===== config.mk =====
export PLATFORM = asap7
export DESIGN_NAME = mem_bus_responder
export DESIGN_NICKNAME = d
export VERILOG_FILES = /design/src/rtl/i8085_bus_pkg.sv /design/src/rtl/responder_ram.sv /design/src/rtl/mem_bus_responder.sv
export SDC_FILE = /design/constraint.sdc
export NUM_CORES = 2
export LEC_CHECK = 0
export BUFFER_PORTS_ARGS = -buffer_cell BUFx2_ASAP7_75t_R
export CAP_MARGIN = 25
export CORE_UTILIZATION = 25
export CORNER = TC
export CTS_BUF_LIST = BUFx8_ASAP7_75t_R
export CTS_CLUSTER_DIAMETER = 15
export DETAILED_ROUTE_END_ITERATION = 10
export SLEW_MARGIN = 20
export SYNTH_ARGS = -nofsm -noshare
export SYNTH_HDL_FRONTEND = slang
export SYNTH_SLANG_ARGS = --single-unit

===== constraint.sdc =====
# times in ps, capacitances in fF
create_clock -name phi1 -period 500 [get_ports phi1]
set_input_delay 25 -clock phi1 [delete_from_list [all_inputs] [get_ports phi1]]
set_output_delay 25 -clock phi1 [all_outputs]
set_load 3 [all_outputs]

===== src/rtl/i8085_bus_pkg.sv =====
// Shared bus definitions for the 8085-style memory responder: FSM states and S1/S0 cycle codes.
package i8085_bus_pkg;

    localparam int unsigned WAIT_CNT_W = 3;

    typedef enum logic [1:0] {
        ST_IDLE     = 2'd0,
        ST_WAIT     = 2'd1,
        ST_RD_DRIVE = 2'd2,
        ST_WR_HOLD  = 2'd3
    } bus_state_e;

    localparam logic [1:0] CYC_FETCH = 2'b11;
    localparam logic [1:0] CYC_READ  = 2'b10;
    localparam logic [1:0] CYC_WRITE = 2'b01;
    localparam logic [1:0] CYC_HALT  = 2'b00;

endpackage


===== src/rtl/responder_ram.sv =====
// Byte-wide responder storage: one synchronous write port, one asynchronous read port, no reset.
module responder_ram #(
    parameter int unsigned ADDR_W = 8
) (
    input  logic              clk,
    input  logic              we,
    input  logic [ADDR_W-1:0] waddr,
    input  logic [7:0]        wdata,
    input  logic [ADDR_W-1:0] raddr,
    output logic [7:0]        rdata_c
);

    localparam int unsigned DEPTH = 1 << ADDR_W;

    logic [7:0] mem [DEPTH];

    always_ff @(posedge clk) begin
        if (we) begin
            mem[waddr] <= wdata;
        end
    end

    assign rdata_c = mem[raddr];

endmodule


===== src/rtl/mem_bus_responder.sv =====
// Memory/IO responder on a multiplexed 8085-style bus: address latch, wait-state insertion,
// read drive and write capture into a local RAM, with a sticky protocol-error flag.
module mem_bus_responder
    import i8085_bus_pkg::*;
#(
    parameter logic [15:0] BASE        = 16'h0000,
    parameter int unsigned ADDR_W      = 8,
    parameter int unsigned WAIT_STATES = 1,
    parameter bit          IO_SPACE    = 1'b0
) (
    input  logic       phi1,
    input  logic       reset,
    input  logic       ALE,
    input  logic       IOMn,
    input  logic       S1,
    input  logic       S0,
    input  logic       RDn,
    input  logic       WRn,
    input  logic [7:0] a_hi,
    input  logic [7:0] ad_in,
    output logic [7:0] ad_out,
    output logic       ad_oe,
    output logic       READY,
    output logic       bus_err
);

    localparam logic [15:0]           HI_MASK   = 16'hFFFF << ADDR_W;
    localparam logic [WAIT_CNT_W-1:0] WAIT_LOAD =
        (WAIT_STATES == 0) ? WAIT_CNT_W'(0) : WAIT_CNT_W'(WAIT_STATES - 1);

    logic [15:0]           addr_q;
    logic                  iom_q;
    logic [1:0]            cyc_q;
    logic                  rd_hist_q;
    logic                  wr_hist_q;
    logic [7:0]            wdata_q;

    bus_state_e            state_q, state_d;
    logic [WAIT_CNT_W-1:0] cnt_q, cnt_d;
    logic                  is_rd_q, is_rd_d;
    logic                  ready_q, ready_d;
    logic                  oe_q, oe_d;
    logic [7:0]            ad_out_q, ad_out_d;
    logic                  err_q, err_d;

    logic                  sel_c;
    logic                  rd_start_c;
    logic                  wr_start_c;
    logic                  both_low_c;
    logic                  ram_we_c;
    logic [7:0]            rd_data_c;

    // Address/status latch, strobe history and write-data capture
    always_ff @(posedge phi1 or negedge reset) begin
        if (!reset) begin
            addr_q    <= 16'h0000;
            iom_q     <= 1'b0;
            cyc_q     <= CYC_HALT;
            rd_hist_q <= 1'b1;
            wr_hist_q <= 1'b1;
            wdata_q   <= 8'h00;
        end else begin
            if (ALE) begin
                addr_q <= {a_hi, ad_in};
                iom_q  <= IOMn;
                cyc_q  <= {S1, S0};
            end
            rd_hist_q <= RDn;
            wr_hist_q <= WRn;
            if (!WRn) begin
                wdata_q <= ad_in;
            end
        end
    end

    assign sel_c      = (((addr_q ^ BASE) & HI_MASK) == 16'h0000) && (iom_q == IO_SPACE);
    assign rd_start_c = !RDn && rd_hist_q && WRn;
    assign wr_start_c = !WRn && wr_hist_q && RDn;
    assign both_low_c = !RDn && !WRn;

    // FSM state and registered outputs
    always_ff @(posedge phi1 or negedge reset) begin
        if (!reset) begin
            state_q  <= ST_IDLE;
            cnt_q    <= '0;
            is_rd_q  <= 1'b0;
            ready_q  <= 1'b1;
            oe_q     <= 1'b0;
            ad_out_q <= 8'h00;
            err_q    <= 1'b0;
        end else begin
            state_q  <= state_d;
            cnt_q    <= cnt_d;
            is_rd_q  <= is_rd_d;
            ready_q  <= ready_d;
            oe_q     <= oe_d;
            ad_out_q <= ad_out_d;
            err_q    <= err_d;
        end
    end

    // Next-state: ALE and simultaneous strobes override everything else
    always_comb begin
        state_d  = state_q;
        cnt_d    = cnt_q;
        is_rd_d  = is_rd_q;
        ready_d  = ready_q;
        oe_d     = oe_q;
        ad_out_d = ad_out_q;
        err_d    = err_q;
        ram_we_c = 1'b0;

        if (ALE) begin
            state_d = ST_IDLE;
            ready_d = 1'b1;
            oe_d    = 1'b0;
        end else if (both_low_c) begin
            state_d = ST_IDLE;
            ready_d = 1'b1;
            oe_d    = 1'b0;
            err_d   = 1'b1;
        end else begin
            case (state_q)
                ST_IDLE: begin
                    if (sel_c && (cyc_q != CYC_HALT) && (rd_start_c || wr_start_c)) begin
                        is_rd_d = rd_start_c;
                        if ((rd_start_c && (cyc_q == CYC_WRITE)) ||
                            (wr_start_c && (cyc_q != CYC_WRITE))) begin
                            err_d = 1'b1;
                        end
                        if (WAIT_STATES == 0) begin
                            if (rd_start_c) begin
                                state_d  = ST_RD_DRIVE;
                                oe_d     = 1'b1;
                                ad_out_d = rd_data_c;
                            end else begin
                                state_d = ST_WR_HOLD;
                            end
                        end else begin
                            state_d = ST_WAIT;
                            cnt_d   = WAIT_LOAD;
                            ready_d = 1'b0;
                        end
                    end
                end
                ST_WAIT: begin
                    if (is_rd_q ? RDn : WRn) begin
                        state_d = ST_IDLE;
                        ready_d = 1'b1;
                    end else if (cnt_q == '0) begin
                        ready_d = 1'b1;
                        if (is_rd_q) begin
                            state_d  = ST_RD_DRIVE;
                            oe_d     = 1'b1;
                            ad_out_d = rd_data_c;
                        end else begin
                            state_d = ST_WR_HOLD;
                        end
                    end else begin
                        cnt_d = cnt_q - WAIT_CNT_W'(1);
                    end
                end
                ST_RD_DRIVE: begin
                    if (RDn) begin
                        state_d = ST_IDLE;
                        oe_d    = 1'b0;
                    end
                end
                ST_WR_HOLD: begin
                    if (WRn) begin
                        ram_we_c = 1'b1;
                        state_d  = ST_IDLE;
                    end
                end
                default: state_d = ST_IDLE;
            endcase
        end
    end

    responder_ram #(
        .ADDR_W(ADDR_W)
    ) u_ram (
        .clk     (phi1),
        .we      (ram_we_c),
        .waddr   (addr_q[ADDR_W-1:0]),
        .wdata   (wdata_q),
        .raddr   (addr_q[ADDR_W-1:0]),
        .rdata_c (rd_data_c)
    );

    // Drive enable is gated by live strobes so the bus is released in the cycle RDn rises
    assign ad_oe   = oe_q && !RDn && WRn && !ALE;
    assign ad_out  = ad_out_q;
    assign READY   = ready_q;
    assign bus_err = err_q;

endmodule


===== asap7_excerpts/config.mk =====
# From asap7/config.mk (excerpt)
# A value set with ?= is a default, which the design's own settings replace.
export DONT_USE_CELLS          = *x1p*_ASAP7* *xp*_ASAP7*
export DONT_USE_CELLS          += SDF* ICG*
export PLACE_DENSITY ?= 0.60
export MIN_ROUTING_LAYER       ?= M2
export MIN_CLK_ROUTING_LAYER   ?= M4
export MAX_ROUTING_LAYER       ?= M7

===== asap7_excerpts/tech.lef =====
# From asap7/lef/asap7_tech_1x_201209.lef (excerpt)
LAYER M1
  TYPE ROUTING ;
  DIRECTION VERTICAL ;
  PITCH 0.036 ;
  WIDTH 0.018 ;
END M1
LAYER M2
  TYPE ROUTING ;
  DIRECTION HORIZONTAL ;
  WIDTH 0.018 ;
  PITCH 0.045 0.036 ;
END M2
LAYER M3
  TYPE ROUTING ;
  DIRECTION VERTICAL ;
  PITCH 0.036 ;
  WIDTH 0.018 ;
END M3
LAYER M4
  TYPE ROUTING ;
  DIRECTION HORIZONTAL ;
  PITCH 0.048 ;
  WIDTH 0.024 ;
END M4
LAYER M5
  TYPE ROUTING ;
  DIRECTION VERTICAL ;
  PITCH 0.048 ;
  WIDTH 0.024 ;
END M5
LAYER M6
  TYPE ROUTING ;
  DIRECTION HORIZONTAL ;
  PITCH 0.064 ;
  WIDTH 0.032 ;
END M6
LAYER M7
  TYPE ROUTING ;
  DIRECTION VERTICAL ;
  PITCH 0.064 ;
  WIDTH 0.032 ;
  TYPE ROUTING ;
  DIRECTION VERTICAL ;
END M7
# From asap7/lef/asap7sc7p5t_28_R_1x_220121a.lef (excerpt)
SITE asap7sc7p5t
  CLASS CORE ;
  SIZE 0.054 BY 0.270 ;
END asap7sc7p5t

===== asap7_excerpts/setRC.tcl =====
# From asap7/setRC.tcl (excerpt)
# Resistance in kohm and capacitance in fF, per um of wire. Final timing uses extracted values instead.
set_layer_rc -layer M2 -resistance 4.62311E-02 -capacitance 1.84542E-01
set_layer_rc -layer M3 -resistance 3.63251E-02 -capacitance 1.53955E-01
set_layer_rc -layer M4 -resistance 2.03083E-02 -capacitance 1.89434E-01
set_layer_rc -layer M5 -resistance 1.93005E-02 -capacitance 1.71593E-01
set_layer_rc -layer M6 -resistance 1.18619E-02 -capacitance 1.76146E-01
set_layer_rc -layer M7 -resistance 1.25311E-02 -capacitance 1.47030E-01
set_wire_rc -signal -resistance 3.23151E-02 -capacitance 1.73323E-01
set_wire_rc -clock -resistance 5.13971E-02 -capacitance 1.44549E-01

===== asap7_excerpts/cells.lib =====
/* Excerpt of the cell library that the flow read, with its values unchanged. It holds, for a
   selection of cell families, the type with the most instances after synthesis. Some cells of the
   worst setup path after layout are included. Some of that path's arcs have their delay table, with
   only the index points near the path's slews and loads. Of an arc's conditions, only those that
   set its delay on the path are kept. Units and nominal conditions, the same in each file, are
   given once. Everything else is left out. */
/* asap7/lib/NLDM/asap7sc7p5t_AO_RVT_TT_nldm_211120.lib.gz */
library (asap7sc7p5t_AO_RVT_TT_nldm_211120) {
  delay_model : table_lookup;
  capacitive_load_unit (1,ff);
  leakage_power_unit : "1pW";
  time_unit : "1ps";
  voltage_unit : "1V";
  input_threshold_pct_fall : 50;
  input_threshold_pct_rise : 50;
  nom_temperature : 25;
  nom_voltage : 0.7;
  output_threshold_pct_fall : 50;
  output_threshold_pct_rise : 50;
  slew_lower_threshold_pct_fall : 10;
  slew_lower_threshold_pct_rise : 10;
  slew_upper_threshold_pct_fall : 90;
  slew_upper_threshold_pct_rise : 90;
  operating_conditions (PVT_0P7V_25C) {
    process : 1;
    temperature : 25;
    voltage : 0.7;
  }
  lu_table_template (delay_template_7x7_x1) {
    variable_1 : input_net_transition;
    variable_2 : total_output_net_capacitance;
  }
  cell (AO21x1_ASAP7_75t_R) {
    area : 0.08748;
    pin (Y) {
      direction : output;
      function : "(A1 * A2) + (B)";
      timing () {
        related_pin : "B";
        timing_sense : positive_unate;
        timing_type : combinational;
        when : "(!A1 * A2)";
        cell_rise (delay_template_7x7_x1) {
          index_1 ("10, 20");
          index_2 ("0.72, 1.44");
          values ( \
            "15.5146, 18.6053", \
            "18.483, 21.5831" \
          );
        }
      }
    }
    pin (A1) {
      direction : input;
      capacitance : 0.556025;
    }
    pin (A2) {
      direction : input;
      capacitance : 0.57002;
    }
    pin (B) {
      direction : input;
      capacitance : 0.570737;
    }
  }
}
/* asap7/lib/NLDM/asap7sc7p5t_INVBUF_RVT_TT_nldm_220122.lib.gz */
library (asap7sc7p5t_INVBUF_RVT_TT_nldm_211120) {
  lu_table_template (delay_template_7x7_x1) {
    variable_1 : input_net_transition;
    variable_2 : total_output_net_capacitance;
  }
  cell (BUFx6f_ASAP7_75t_R) {
    area : 0.1458;
    pin (Y) {
      direction : output;
      function : "A";
      timing () {
        related_pin : "A";
        timing_sense : positive_unate;
        timing_type : combinational;
        cell_fall (delay_template_7x7_x1) {
          index_1 ("20, 40, 80, 160, 320");
          index_2 ("11.52, 23.04, 46.08");
          values ( \
            "27.2467, 33.9522, 46.7578", \
            "33.501, 40.2615, 53.0502", \
            "42.1747, 49.1103, 61.9839", \
            "54.0969, 61.3466, 74.2953", \
            "70.569, 78.3292, 91.6669" \
          );
        }
      }
    }
    pin (A) {
      direction : input;
      capacitance : 1.20287;
    }
  }
}
/* asap7/lib/NLDM/asap7sc7p5t_OA_RVT_TT_nldm_211120.lib.gz */
library (asap7sc7p5t_OA_RVT_TT_nldm_211120) {
  lu_table_template (delay_template_7x7_x1) {
    variable_1 : input_net_transition;
    variable_2 : total_output_net_capacitance;
  }
  cell (OA211x2_ASAP7_75t_R) {
    area : 0.11664;
    pin (Y) {
      direction : output;
      function : "(A1 * B * C) + (A2 * B * C)";
      timing () {
        related_pin : "B";
        timing_sense : positive_unate;
        timing_type : combinational;
        when : "(A1 * !A2 * C)";
        cell_rise (delay_template_7x7_x1) {
          index_1 ("20, 40");
          index_2 ("1.44, 2.88");
          values ( \
            "30.5514, 34.6914", \
            "35.2752, 39.3389" \
          );
        }
      }
    }
    pin (A1) {
      direction : input;
      capacitance : 0.488092;
    }
    pin (A2) {
      direction : input;
      capacitance : 0.516908;
    }
    pin (B) {
      direction : input;
      capacitance : 0.393812;
    }
    pin (C) {
      direction : input;
      capacitance : 0.404454;
    }
  }
  cell (OA21x2_ASAP7_75t_R) {
    area : 0.10206;
    leakage_power () {
      value : 177.822;
    }
    pin (Y) {
      direction : output;
      function : "(A1 * B) + (A2 * B)";
    }
    pin (A1) {
      direction : input;
      capacitance : 0.554684;
    }
    pin (A2) {
      direction : input;
      capacitance : 0.584891;
    }
    pin (B) {
      direction : input;
      capacitance : 0.572654;
    }
  }
}
/* asap7/lib/NLDM/asap7sc7p5t_SEQ_RVT_TT_nldm_220123.lib */
library (asap7sc7p5t_SEQ_RVT_TT_nldm_220123) {
  lu_table_template (delay_template_7x7) {
    variable_1 : input_net_transition;
    variable_2 : total_output_net_capacitance;
  }
  cell (DFFASRHQNx1_ASAP7_75t_R) {
    area : 0.37908;
    pin (QN) {
      direction : output;
      function : "IQN";
      timing () {
        related_pin : "CLK";
        timing_sense : non_unate;
        timing_type : rising_edge;
        cell_fall (delay_template_7x7) {
          index_1 ("5, 10, 20");
          index_2 ("2.88, 5.76");
          values ( \
            "67.2161, 80.6453", \
            "68.9454, 82.3745", \
            "72.3062, 85.7377" \
          );
        }
      }
    }
    pin (CLK) {
      direction : input;
      capacitance : 0.462899;
    }
    pin (D) {
      direction : input;
      capacitance : 0.561679;
    }
    pin (RESETN) {
      direction : input;
      capacitance : 0.73979;
    }
    pin (SETN) {
      direction : input;
      capacitance : 1.07945;
    }
    ff (IQN,IQNN) {
      clear : "!SETN";
      clocked_on : "CLK";
      next_state : "!D";
      preset : "!RESETN";
    }
  }
  cell (DFFHQNx1_ASAP7_75t_R) {
    area : 0.2916;
    leakage_power () {
      value : 229.737;
    }
    pin (QN) {
      direction : output;
      function : "IQN";
    }
    pin (CLK) {
      direction : input;
      capacitance : 0.474736;
    }
    pin (D) {
      direction : input;
      capacitance : 0.558822;
    }
    ff (IQN,IQNN) {
      clocked_on : "CLK";
      next_state : "!D";
    }
  }
}
/* asap7/lib/NLDM/asap7sc7p5t_SIMPLE_RVT_TT_nldm_211120.lib.gz */
library (asap7sc7p5t_SIMPLE_RVT_TT_nldm_211120) {
  lu_table_template (delay_template_7x7_x1) {
    variable_1 : input_net_transition;
    variable_2 : total_output_net_capacitance;
  }
  cell (AND3x1_ASAP7_75t_R) {
    area : 0.08748;
    pin (Y) {
      direction : output;
      function : "(A * B * C)";
      timing () {
        related_pin : "C";
        timing_sense : positive_unate;
        timing_type : combinational;
        cell_rise (delay_template_7x7_x1) {
          index_1 ("10, 20, 40");
          index_2 ("1.44, 2.88, 5.76");
          values ( \
            "28.0267, 34.4878, 46.3021", \
            "29.7683, 36.2138, 48.0218", \
            "32.7618, 39.3041, 51.1692" \
          );
        }
      }
    }
    pin (A) {
      direction : input;
      capacitance : 0.589755;
    }
    pin (B) {
      direction : input;
      capacitance : 0.553015;
    }
    pin (C) {
      direction : input;
      capacitance : 0.55229;
    }
  }
  cell (NAND2x1_ASAP7_75t_R) {
    area : 0.08748;
    leakage_power () {
      value : 91.2355;
    }
    pin (Y) {
      direction : output;
      function : "(!A) + (!B)";
      timing () {
        related_pin : "A";
        timing_sense : negative_unate;
        timing_type : combinational;
        cell_rise (delay_template_7x7_x1) {
          index_1 ("40, 80, 160");
          index_2 ("0.72, 1.44, 2.88");
          values ( \
            "21.3315, 25.3203, 32.1452", \
            "29.1912, 34.8475, 43.9521", \
            "40.4332, 48.1528, 60.5689" \
          );
        }
      }
    }
    pin (A) {
      direction : input;
      capacitance : 0.990183;
    }
    pin (B) {
      direction : input;
      capacitance : 0.990331;
    }
  }
  cell (OR2x2_ASAP7_75t_R) {
    area : 0.08748;
    pin (Y) {
      direction : output;
      function : "(A) + (B)";
      timing () {
        related_pin : "A";
        timing_sense : positive_unate;
        timing_type : combinational;
        cell_rise (delay_template_7x7_x1) {
          index_1 ("20, 40");
          index_2 ("1.44, 2.88, 5.76");
          values ( \
            "23.8738, 27.2537, 33.3505", \
            "29.8404, 33.2585, 39.3659" \
          );
        }
      }
    }
    pin (A) {
      direction : input;
      capacitance : 0.506717;
    }
    pin (B) {
      direction : input;
      capacitance : 0.520764;
    }
  }
}

== Word level (Yosys, flattened, before mapping) ==
Memory sizes are Yosys's and may differ from the RTL's. A register that Yosys moved wholly into a read port is not among the register bits.
Cells that the tools add are included.

* Bitwise gates (word level): 4
* Eq/ne operators: 15
* Muxes and demuxes: 37
* Reductions and logical operators: 36
* Add/sub/neg operators: 1

{| class="wikitable"
|+ Operators with widths
! operator !! number
|-
| $ne 4x4->1 const B || 6
|-
| $mux 1 || 23
|-
| $logic_not 16->1 || 1
|-
| $mux 2 || 7
|-
| $logic_and 1x1->1 || 13
|-
| $reduce_and 4->1 || 3
|-
| $reduce_and 6->1 || 2
|-
| $reduce_bool 2->1 || 5
|-
| $mux 3 || 3
|-
| $pmux 2 s4 || 1
|-
| $reduce_bool 4->1 || 2
|-
| $ne 2x2->1 const B || 3
|-
| $pmux 3 s2 || 1
|-
| $ne 5x5->1 const B || 1
|-
| $reduce_and 5->1 || 1
|-
| $eq 2x1->1 const B || 2
|-
| $eq 2x2->1 const B || 2
|-
| $logic_not 1->1 || 4
|-
| $not 1->1 || 4
|-
| $pmux 1 s2 || 2
|-
| $logic_not 3->1 || 1
|-
| $reduce_and 3->1 || 1
|-
| $sub 3x1->3 const B || 1
|-
| $logic_not 2->1 || 1
|-
| other kinds (2) || 3
|}

* Logic and storage cells: 106
* Flip-flop bits (word level): 38
* RAM bits: 2048
* Memories kept: 1

{| class="wikitable"
|+ Memories
! name !! depth !! bits a word !! rd ports !! clocked after memory_dff !! wr ports !! line !! RTL
|-
| u_ram.mem || 256 || 8 || 1 || 1 || 1 || responder_ram.sv:15 || <nowiki>logic [7:0] mem [DEPTH];</nowiki>
|}

== Logic depth before layout (Yosys ltp) ==
* Depth in word-level cells: 9
* Depth in mapped cells: 12
* Gate-level depth less buffers: 8

== Modules after synthesis ==
Synthesis repeated with hierarchy kept, for this count alone.

* Cell total of the unflattened synthesis: 11257
* Area total of the unflattened synthesis: 1420.179 um^2

{| class="wikitable"
|+ Modules (own cells, without submodules)
! module !! cells an instance !! times used !! area each (um^2)
|-
| responder_ram || 11034 || 1 || 1387.899
|-
| mem_bus_responder || 223 || 1 || 32.280
|}

== Worst setup path before layout ==
Ideal clock, no wire load.

* Path type: flip-flop to flip-flop
* From: reg addr_q[1]
* To: mem u_ram.mem[169][5]
* Stages on the path, launching flop included: 11
* Required time: 481.7 ps
* Path slack: 124.5 ps
* Arrival time: 357.2 ps
* Cells stage by stage: DFFASRHQNx1 > BUFx6f > BUFx4f > BUFx2 > AND3x1 > AND2x2 > BUFx3 > NAND2x1 > BUFx2 > NAND2x1 > OA21x2

{| class="wikitable"
|+ RTL lines
! item !! line !! RTL
|-
| from (decl) || mem_bus_responder.sv:31 || <nowiki>logic [15:0] addr_q;</nowiki>
|-
| from (signal assigned) || mem_bus_responder.sv:64 || <nowiki>addr_q <= {a_hi, ad_in};</nowiki>
|-
| to (decl) || responder_ram.sv:15 ||
|}

Straight into the memory's write port.

== Use of the excerpt's cells after synthesis ==
{| class="wikitable"
|+ Instances and area
! cell !! number !! total area (um^2)
|-
| NAND2x1 || 2213 || 193.593
|-
| DFFHQNx1 || 2048 || 597.197
|-
| OA21x2 || 1836 || 187.382
|-
| OA211x2 || 1004 || 117.107
|-
| AO21x1 || 957 || 83.718
|-
| AND3x1 || 438 || 38.316
|-
| DFFASRHQNx1 || 46 || 17.438
|-
| OR2x2 || 16 || 1.400
|-
| BUFx6f || 3 || 0.437
|-
| other types (21) || 3033 || 220.697
|-
| total || 11594 || 1457.286
|}

== Cell delays on the worst setup path of the routed design ==
With extracted wires. A load is pins plus wire; the timer also models wire resistance, so a delay can differ from the table's value at that load.

* Path type: flip-flop to flip-flop
* Launch clock arrival: 136.8 ps

{| class="wikitable"
|+ Arcs
! cell !! arc !! edge in and out !! input wire delay (ps) !! input transition (ps) !! load capacitance (fF) !! arc delay (ps)
|-
| DFFASRHQNx1 || CLK -> QN || rise -> fall || 0.0 || 16.6 || 4.08 || 76.6
|-
| BUFx24 || A -> Y || fall -> fall || 0.3 || 47.7 || 60.29 || 42.1
|-
| BUFx6f || A -> Y || fall -> fall || 37.8 || 122.2 || 12.89 || 48.0
|-
| BUFx6f || A -> Y || fall -> fall || 0.3 || 25.0 || 30.51 || 31.0
|-
| NAND2x1 || A -> Y || fall -> rise || 18.8 || 71.2 || 0.52 || 26.0
|-
| OA211x2 || B -> Y || rise -> rise || 0.0 || 25.3 || 0.59 || 29.4
|-
| OR3x1 || C -> Y || rise -> rise || 0.0 || 12.2 || 1.03 || 18.0
|-
| AND3x1 || C -> Y || rise -> rise || 0.2 || 13.9 || 2.50 || 33.2
|-
| OA33x2 || A2 -> Y || rise -> rise || 0.6 || 30.5 || 1.62 || 31.9
|-
| AND4x1 || D -> Y || rise -> rise || 0.4 || 15.1 || 1.86 || 37.4
|-
| OR2x2 || A -> Y || rise -> rise || 0.4 || 25.4 || 1.18 || 24.9
|-
| AO21x1 || B -> Y || rise -> rise || 0.1 || 10.2 || 0.94 || 16.5
|}

* Arrival time: 610.7 ps
* Required time: 612.3 ps
* Path slack: 1.6 ps

==> impl_results.rst <==
.. list-table::
   :header-rows: 1

   * - Metric
     - Value
   * - Total inserted antenna cells
     - 0
   * - Worst Clk Skew
     - 11.9 ps
   * - Tightest Hold Check Type
     - primary input to flop
   * - Buffers on Ports
     - 34
   * - Cell area power density
     - 6840 nW/µm²
   * - Wire length of the first global-routing pass
     - 56,000 µm
   * - Number of cells traversed by the worst hold path
     - 10
   * - Min Tclk post-route
     - 498 ps
   * - Count of endpoints failing hold in the final timing report
     - 0
   * - Relative contribution of the clock network to total power
     - 39.5%
   * - Highest ir drop seen on vdd
     - 2.31 mV
   * - Routability congestion estimate
     - 0.566
   * - Internal Power
     - 7.82 mW
   * - Critical Setup Path Class
     - flop to flop
   * - Mean post-synth cell area
     - 0.126 µm²
   * - Max-cap violation count
     - 0
   * - Final-layout setup total negative slack
     - 0 ps
   * - Depth of the worst register-to-register path
     - 11
   * - H-tree lvl count
     - 5
   * - Clock latency on the worst-skew pair
     - 138 ps
   * - Worst-case clock buffer depth
     - 4
   * - Effective utilization at floorplan
     - 25.1%
   * - Distinct cell type count of the synthesized netlist
     - 30
   * - Critical Path Sink Type
     - flop
   * - Share of power burned in combinational logic
     - 13.1%
   * - Run status
     - completed
   * - TritonCTS clock tree
     - built
   * - Chip height
     - 78.3 µm
   * - Number of max-slew violations in the final report
     - 0
   * - Number of storage elements in the synthesis netlist
     - 2,094
   * - Switching power as a share of total power
     - 25.9%
   * - Fraction of layout cells with a size suffix above 1
     - 34.7%
   * - Routed length per placed instance
     - 3.09 µm
   * - Root Buffer Master
     - BUFx8
   * - Area of the die
     - 6140 µm²
   * - Design Power
     - 10.6 mW
   * - 1st-pass router iterations
     - 5
   * - YS warnings
     - 1
   * - Layout area overhead
     - 5.89%
   * - RSZ-0062 raised after global routing
     - yes
   * - Detailed Route WL
     - 39,200 µm
   * - Crit path required time
     - 612 ps
   * - Transition time at the pin with the least slew margin
     - 231 ps
   * - Number of global-route vias before repair
     - 89.7k
   * - Fraction of synthesized cell area taken by the top area cell type
     - 41.0%
   * - Total grt overflow
     - 0
   * - Most area-hungry cell type in the Yosys netlist
     - DFFHQNx1
   * - Setup-violating endpoint count in the final report
     - 0
   * - GRT Overall Usage
     - 7.30%
   * - Reg power frac
     - 47.4%
   * - Sinks on the clock net
     - 2,094
   * - Kind of start point of the critical path
     - flop
   * - Clock transition at path regs
     - 17 ps
   * - Area of the core
     - 5810 µm²
   * - Max frequency
     - 2010 MHz
   * - Post-detailed-route DRC marker count
     - 0
   * - Combined area of all synthesized cells
     - 1460 µm²
   * - Worst Path Max Fanout
     - 34
   * - Standard-cell row count
     - 282
   * - Fraction of the yosys area taken by sequential cells
     - 42.2%
   * - DP HPWL
     - 24,500 µm
   * - Number of nets still failing antenna checks after routing
     - 0
   * - Clock buffer count from CTS
     - 270
   * - DR iter-0 viols
     - 2,490
   * - Fin crit share
     - 99.7%
   * - Synthesized instance count
     - 11.6k
   * - Layout filler cell count
     - 24.6k
   * - # nets final
     - 11.5k
   * - Maximum number of pins on one net before global-route repair
     - 82
   * - Number of I/O pins
     - 35
   * - Worst slew margin
     - 27.7%
   * - Horizontal die dimension
     - 78.3 µm
   * - Final core utilization
     - 26.6%
   * - Top area cells in the synthesized netlist
     - DFFHQNx1 41%, NAND2x1 13%, OA21x2 13%
   * - Net load switching power
     - 2.73 mW
   * - Via density per instance
     - 8.37
   * - Data arrival time of the critical path
     - 611 ps
   * - Static Leakage
     - 1570 nW
   * - Total number of vias
     - 106k
==> worst paths after layout <==
check | from | endpoint | slack [ps]
min in group asynchronous | reset | addr_q[9]$_DFFE_PN0P_ | 39
max reg2reg | addr_q[1]$_DFFE_PN0P_ | ad_out[6]$_DFFE_PN0P_ | 2
max | addr_q[1]$_DFFE_PN0P_ | ad_out[6]$_DFFE_PN0P_ | 2
max in group asynchronous | reset | ad_out[4]$_DFFE_PN0P_ | 329
min reg2reg | u_ram.mem[91][7]$_DFFE_PP_ | u_ram.mem[91][7]$_DFFE_PP_ | 53
min | ad_in[7] | wdata_q[7]$_DFFE_PN0N_ | 31
==> flip-flops by register name, summed over array words and instances (netlist names) <==
register   flops
READY          1
ad_out         8
addr_q        16
bus_err        1
cnt_q          3
cyc_q          2
iom_q          1
is_rd_q        1
oe_q           1
rd_hist_q      1
state_q        2
u_ram.mem   2048
wdata_q        8
wr_hist_q      1
==> power by group through the flow <==
stage,clock [mW],combinational (mW),sequential [mW]
2_1_floorplan,0,1.07,5.14
3_3_place_gp,0,1.34,5.16
3_5_place_dp,0,1.33,5.16
4_1_cts,4.19,1.37,5.01
5_1_grt,4.37,1.42,5.00
6_report,4.17,1.38,5.01
==> per-stage QoR <==
stage / hold WS [ps] / setup slack (ps) / std cells / area, µm²
floorplan: -1.67 / 125 / 11639 / 1460
global placement: 37.4 / 33.5 / 12029 / 1460
detailed placement: 38.0 / 35.6 / 12029 / 1460
CTS: 0.308 / 27.8 / 12692 / 1540
global route: 17.9 / -0.888 / 12696 / 1540
finish: 30.9 / 1.60 / 12696 / 1540
==> cell type report <==
| type | instances | area, µm² | share of cell area, % |
|---|---|---|---|
| Timing Repair Buffer | 688 | 70.6 | 4.57 |
| Sequential cell | 2094 | 615 | 39.8 |
| Clock inverter | 136 | 7.61 | 0.493 |
| Tie cell | 46 | 2.01 | 0.130 |
| Tap cell | 990 | 28.9 | 1.87 |
| Clock buffer | 329 | 57.6 | 3.73 |
| Multi-Input combinational cell | 7373 | 716 | 46.4 |
| Inverter | 1040 | 46.0 | 2.98 |
==> kinds of logic after synthesis <==
kind of cell    after synthesis  share of synthesized area, %
compound gates             4167                          29.8
simple gates               3206                          19.3
buf+inv                    2126                          8.70
flops                      2094                          42.2
other cells                   1                       0.00300
==> synthesized netlist by cell type <==
cell type / number
BUFx6f: 3
OR3x1: 388
AO21x1: 957
BUFx3: 92
AND3x2: 2
OAI21x1: 12
OR4x1: 24
OA33x2: 80
INVx2: 2
AO32x1: 2
AOI21x1: 264
BUFx2: 982
AND5x1: 3
OA21x2: 1836
AOI22x1: 2
OA211x2: 1004
INVx1: 1038
OR5x1: 6
AND4x1: 46
DFFASRHQNx1: 46
DFFHQNx1: 2048
AND3x1: 438
NAND2x1: 2213
BUFx12f: 1
AND2x2: 45
NOR2x1: 25
AO33x2: 10
TIEHIx1: 1
BUFx4f: 8
OR2x2: 16
==> worst max-delay path: stages (launching register included) <==
cell and delay [ps]:
DFFASRHQNx1 77, BUFx24 42, BUFx6f 48, BUFx6f 31, NAND2x1 26, OA211x2 29, OR3x1 18, AND3x1 33
OA33x2 32, AND4x1 37, OR2x2 25, AO21x1 16
==> layout by cell type (no fill, tap or decap), types with 264 or more instances in the layout <==
| cell type | count |
|---|---|
| AND3x1 | 437 |
| AO21x1 | 957 |
| AOI21x1 | 264 |
| BUFx3 | 272 |
| BUFx8 | 329 |
| DFFHQNx1 | 2048 |
| INVx1 | 1128 |
| NAND2x1 | 2213 |
| OA211x2 | 1004 |
| OA21x2 | 1836 |
| OR3x1 | 388 |
==> what timing repair did <==
item / 4_1_cts / 5_1_grt
setup buffers: 0 / 2
resized for setup: 0 / 5
hold buffers: 198 / 0
endpoints found under the setup margin: 0 / 5
hold endpoints to repair: 84 / 0
==> routing by layer <==
layer	wire (µm)	vias to the layer above	GRT usage [%]
M7	0	-	0
M6	2	0	0
M5	620	4	0.942
M4	3900	535	1.57
M3	18700	5948	14.7
M2	15900	60759	18.2
M1	-	39080	-
Note: power is estimated with default switching activity, not from simulation.
